**config.mk**
```make
export PLATFORM = asap7
export DESIGN_NAME = mmio_uart_tx
export DESIGN_NICKNAME = d
export VERILOG_FILES = /design/src/rtl/mmio_uart_tx.sv
export SDC_FILE = /design/constraint.sdc
export NUM_CORES = 1
export LEC_CHECK = 0
export BUFFER_PORTS_ARGS = -buffer_cell BUFx2_ASAP7_75t_R
export CORE_MARGIN = 0.5
export CORE_UTILIZATION = 50
export CORNER = TC
export CTS_CLUSTER_DIAMETER = 50
export DETAILED_ROUTE_END_ITERATION = 12
export PLACE_DENSITY = 0.73
export SKIP_LAST_GASP = 1
export SLEW_MARGIN = 20
export SYNTH_ARGS = -nofsm -noshare
export SYNTH_HDL_FRONTEND = slang
export SYNTH_SLANG_ARGS = --single-unit
```
**constraint.sdc**
```tcl
# times in ps, capacitances in fF
create_clock -name clk -period 790 [get_ports clk]
set_input_delay 158 -clock clk [delete_from_list [all_inputs] [get_ports clk]]
set_output_delay 158 -clock clk [all_outputs]
set_load 5 [all_outputs]
```
**src/rtl/mmio_uart_tx.sv**
```systemverilog
// Memory-mapped UART transmitter: stores to the I/O word are queued in a small
// FIFO and shifted out as 8N1 frames on a registered tx line.
module mmio_uart_tx #(
    parameter int CLKS_PER_BIT = 16,
    parameter int FIFO_DEPTH   = 4,
    parameter int BUS_WIDTH    = 32
) (
    input  logic                          clk,
    input  logic                          rst,
    input  logic                          io_wr_en,
    input  logic [BUS_WIDTH-1:0]          io_wr_data,
    output logic                          tx,
    output logic                          busy,
    output logic                          fifo_full,
    output logic [$clog2(FIFO_DEPTH):0]   fifo_count,
    output logic                          overflow
);

    localparam int PTR_W  = $clog2(FIFO_DEPTH);
    localparam int CNT_W  = PTR_W + 1;
    localparam int BAUD_W = $clog2(CLKS_PER_BIT);
    localparam logic [BAUD_W-1:0] BAUD_LAST = BAUD_W'(CLKS_PER_BIT - 1);
    localparam logic [CNT_W-1:0]  DEPTH     = CNT_W'(FIFO_DEPTH);

    typedef enum logic [1:0] {IDLE, START, DATA, STOP} state_t;

    state_t            state, state_next;
    logic [7:0]        mem [FIFO_DEPTH];
    logic [PTR_W-1:0]  rd_ptr, wr_ptr;
    logic [BAUD_W-1:0] baud, baud_next;
    logic [2:0]        bit_idx, bit_idx_next;
    logic [7:0]        shift_reg, shift_next;
    logic              tx_next;
    logic              pop, push, baud_done;
    logic              unused_upper;

    // A full FIFO still accepts a write on the edge the FSM pops the head.
    assign pop       = (state == IDLE) && (fifo_count != '0);
    assign push      = io_wr_en && ((fifo_count != DEPTH) || pop);
    assign baud_done = (baud == BAUD_LAST);

    assign busy         = (state != IDLE) || (fifo_count != '0);
    assign fifo_full    = (fifo_count == DEPTH);
    assign unused_upper = ^io_wr_data;

    always_ff @(posedge clk) begin
        if (push) mem[wr_ptr] <= io_wr_data[7:0];
    end

    always_ff @(posedge clk or posedge rst) begin
        if (rst) begin
            wr_ptr     <= '0;
            rd_ptr     <= '0;
            fifo_count <= '0;
            overflow   <= 1'b0;
        end else begin
            if (push) wr_ptr <= wr_ptr + PTR_W'(1);
            if (pop)  rd_ptr <= rd_ptr + PTR_W'(1);
            case ({push, pop})
                2'b10:   fifo_count <= fifo_count + CNT_W'(1);
                2'b01:   fifo_count <= fifo_count - CNT_W'(1);
                default: fifo_count <= fifo_count;
            endcase
            if (io_wr_en && !push) overflow <= 1'b1;
        end
    end

    always_ff @(posedge clk or posedge rst) begin
        if (rst) begin
            state     <= IDLE;
            baud      <= '0;
            bit_idx   <= '0;
            shift_reg <= '0;
            tx        <= 1'b1;
        end else begin
            state     <= state_next;
            baud      <= baud_next;
            bit_idx   <= bit_idx_next;
            shift_reg <= shift_next;
            tx        <= tx_next;
        end
    end

    always_comb begin
        state_next   = state;
        baud_next    = baud;
        bit_idx_next = bit_idx;
        shift_next   = shift_reg;
        case (state)
            IDLE: begin
                if (pop) begin
                    shift_next = mem[rd_ptr];
                    baud_next  = '0;
                    state_next = START;
                end
            end
            START: begin
                if (baud_done) begin
                    baud_next    = '0;
                    bit_idx_next = '0;
                    state_next   = DATA;
                end else begin
                    baud_next = baud + BAUD_W'(1);
                end
            end
            DATA: begin
                if (baud_done) begin
                    baud_next    = '0;
                    shift_next   = {1'b0, shift_reg[7:1]};
                    bit_idx_next = bit_idx + 3'd1;
                    if (bit_idx == 3'd7) state_next = STOP;
                end else begin
                    baud_next = baud + BAUD_W'(1);
                end
            end
            STOP: begin
                if (baud_done) begin
                    baud_next  = '0;
                    state_next = IDLE;
                end else begin
                    baud_next = baud + BAUD_W'(1);
                end
            end
            default: state_next = IDLE;
        endcase

        // tx is precomputed from the next state so the line comes straight from a flop.
        case (state_next)
            START:   tx_next = 1'b0;
            DATA:    tx_next = shift_next[0];
            default: tx_next = 1'b1;
        endcase
    end

endmodule

```
==> summary.md <==
| Metric | Value |
|---|---|
| Period utilization | 0.558 |
| Max Slew Vio Count | 0 |
| GRT Residual Overflow | 0 |
| DP Wirelength | 403 um |
| Yosys warns | 1 |
| Synthesized flop and latch total | between 50 and 60 |
| Drt pass-1 iters | 2 |
| Synth Flop Type | DFFHQNx1 |
| Clock Tree Buf Depth | 2 |
| CTS Hold Bufs | 0 |
| Status | completed |
| Mean Syn Cell Area | 0.141 um2 |
| Register area share after synthesis | 0.450 |
| Total GRT Usage | 0.0803 |
| Mapped cell area | approximately 43 um2 |
| Vias per inst | a little over 6 |
| Average wire per standard cell | ~1.5 um |
| Initial Util | 0.506 |
| Min Tclk post-route | 441 ps |
| Register area | between 15 and 20 um2 |
| Max reg flops | 32 |
| Post-Route WL | around 600 um |
| Placed Instances | 394 |
| Core outline area | 84.3 um2 |
| Fin cells | between 400 and 500 |
| Unrepaired setup endpoints after global routing | false |
| Crit Path Class | reg2out |
| Fin. Hold Viols | 0 |
| Asr flop ratio synth | 0.448 |
| Clk slew on worst S/H paths | roughly 32 ps |
| Least-Margin Pin Slew | about 220 ps |
| H-Tree Depth | 3 |
| Required time at the worst-slack endpoint | 632 ps |
| Leak | between 30 and 40 nW |
| Post-place setup slack | 418 ps |
| Setup Viol. Count Final | 0 |
| First-pass GRT wire length | 1.03 mm |
| FILL cells | 453 |
| Clock Skew | slightly above 6 ps |
| Multi-input gate area | 19.7 um2 |
| IO buf count | 17 |
| Share of cells above drive strength 1 | 0.301 |
| PnR worst setup slack | 349 ps |
| Critical Path AT | 283 ps |
| Post-CTS sizing | 0 |
| Worst-Skew Late Latency | 62 ps |
| Hold crit path type | reg2reg |
| CTS Buf Count | 9 |
| Antenna Violating Nets Remaining | 0 |
| Crit end category | primary output |
| Reg2reg path depth | 5 |
| Clock root buffer | BUFx2 |
| Clock sink count | a little under 60 |
| Syn-to-layout area delta | 8.17% |
| Die width | 10.2 um |
| Fin util | 0.547 |
| Number of global-route vias before repair | between 2000 and 2500 |
| Max cap viols | 0 |
| # DRC | 0 |
| Cells after synthesis | just over 300 |
| Die Y | ~10 um |
| Max IR drop VDD | 1430 uV |
| CTS tree | built |
| Setup bufs post-CTS | 0 |
| Routability cong. | between 0.5 and 0.6 |
| CP Max Fanout | 12 |
| Largest net degree at the start of global routing | 27 |
| Critical path startpoint category | flip-flop |
| Initial drt markers | between 60 and 70 |
| Nets | ~370 |
| Hold Path Depth | 1 |
| Diode count | 0 |
| Synth unique cells | 36 |
| # rows | 34 |
| Power Density | 7010 nW/um2 |
| Fmax | ~2.3 GHz |
| Setup TNS | 0 ps |
| Max_slew headroom | 0.297 |
| Die area | approximately 100 um2 |
| Top Ports | between 40 and 50 |
| Vias post-DR | approximately 2600 |
==> cells by family (layout without fill, tap and decap cells) <==
family          after synthesis  in the layout  share of synthesized area
compound gates               93             93                      0.229
xor+xnor                      6              6                     0.0226
buf+inv                      46             61                     0.0868
flops                        58             58                      0.450
other cells                   1             26                    0.00103
simple gates                 98             98                      0.210
==> per-stage QoR <==
stage	hold WS [ps]	power, mW	area (um2)
floorplan	57.0	0.262	43.7
global placement	59.0	0.263	44.6
detailed placement	60.7	0.264	44.6
CTS	58.8	0.324	46.1
global route	61.3	0.335	46.1
finish	58.6	0.323	46.1
==> worst max-delay path: stages, from the launching register on <==
cell,delay [ps]
DFFASRHQNx1,106
AND2x4,43
AND2x2,27
INVx1,13
BUFx2,29
==> path summary, 6_finish.rpt <==
path | startpoint | end | slack (ps)
max | state[1] | busy | 349
min | bit_idx[1] | bit_idx[1] | 59
max reg2reg | state[1] | mem[3][5] | 442
min reg2reg | bit_idx[1] | bit_idx[1] | 59
max in group asynchronous | rst | tx | 552
min in group asynchronous | rst | baud[1] | 147
==> cell type report <==
cell class	instances	area share
Tie cell	26	0.0247
Timing Repair Buffer	17	0.0269
Multi-Input combinational cell	197	0.427
Sequential cell	58	0.416
Clock buffer	12	0.0278
Inverter	28	0.0281
Tap cell	68	0.0430
Clock inverter	4	0.00632
==> report_power, final <==
| part | switching, mW | leakage [nW] | internal, mW |
|---|---|---|---|
| Combinational | 0.0505 | 23.1 | 0.0578 |
| Clock | 0.0328 | 1.84 | 0.0294 |
| Sequential | 0.0239 | 11.9 | 0.129 |
| Total | 0.107 | 36.8 | 0.216 |
==> synth_stat cells (3+ instances only) <==
master	count	area [um2]
XNOR2x2	6	0.962
DFFASRHQNx1	26	9.86
OR4x1	4	0.408
BUFx2	3	0.219
OA21x2	22	2.25
OR3x1	8	0.700
OAI22x1	7	1.02
NAND2x1	27	2.36
OR2x2	11	0.962
OA211x2	7	0.816
NOR2x1	22	1.92
AND2x2	8	0.700
DFFHQNx1	32	9.33
INVx1	25	1.09
OAI21x1	13	1.52
BUFx6f	11	1.60
AO21x1	34	2.97
AO21x2	6	0.612
AND3x1	9	0.787
==> cells in the final DEF (no fill, tap or decap), types with 4 or more instances in the layout <==
cell | Yosys | routed
AND3x1 | 9 | 9
AO21x1 | 34 | 34
INVx3 | 0 | 4
TIEHIx1 | 1 | 26
INVx1 | 25 | 25
OR2x2 | 11 | 11
OA211x2 | 7 | 7
DFFASRHQNx1 | 26 | 26
OR3x1 | 8 | 8
XNOR2x2 | 6 | 6
AND2x2 | 8 | 8
NOR2x1 | 22 | 22
BUFx2 | 3 | 27
AO21x2 | 6 | 6
NAND2x1 | 27 | 27
DFFHQNx1 | 32 | 32
OAI22x1 | 7 | 7
OR4x1 | 4 | 4
OAI21x1 | 13 | 13
OA21x2 | 22 | 22
==> routing by layer <==
metal | GRT usage | part of all wire | vias to the layer above | routed length [um]
M7 | 0 | 0 | - | 0
M2 | 0.189 | 0.44 | 1387 | 263
M3 | 0.154 | 0.47 | 91 | 284
M5 | 0.0295 | 0.027 | 0 | 16
M1 | - | - | 1053 | -
M6 | 0 | 0 | 0 | 0
M4 | 0.0229 | 0.058 | 25 | 35
(Power assumes the default switching activity.)
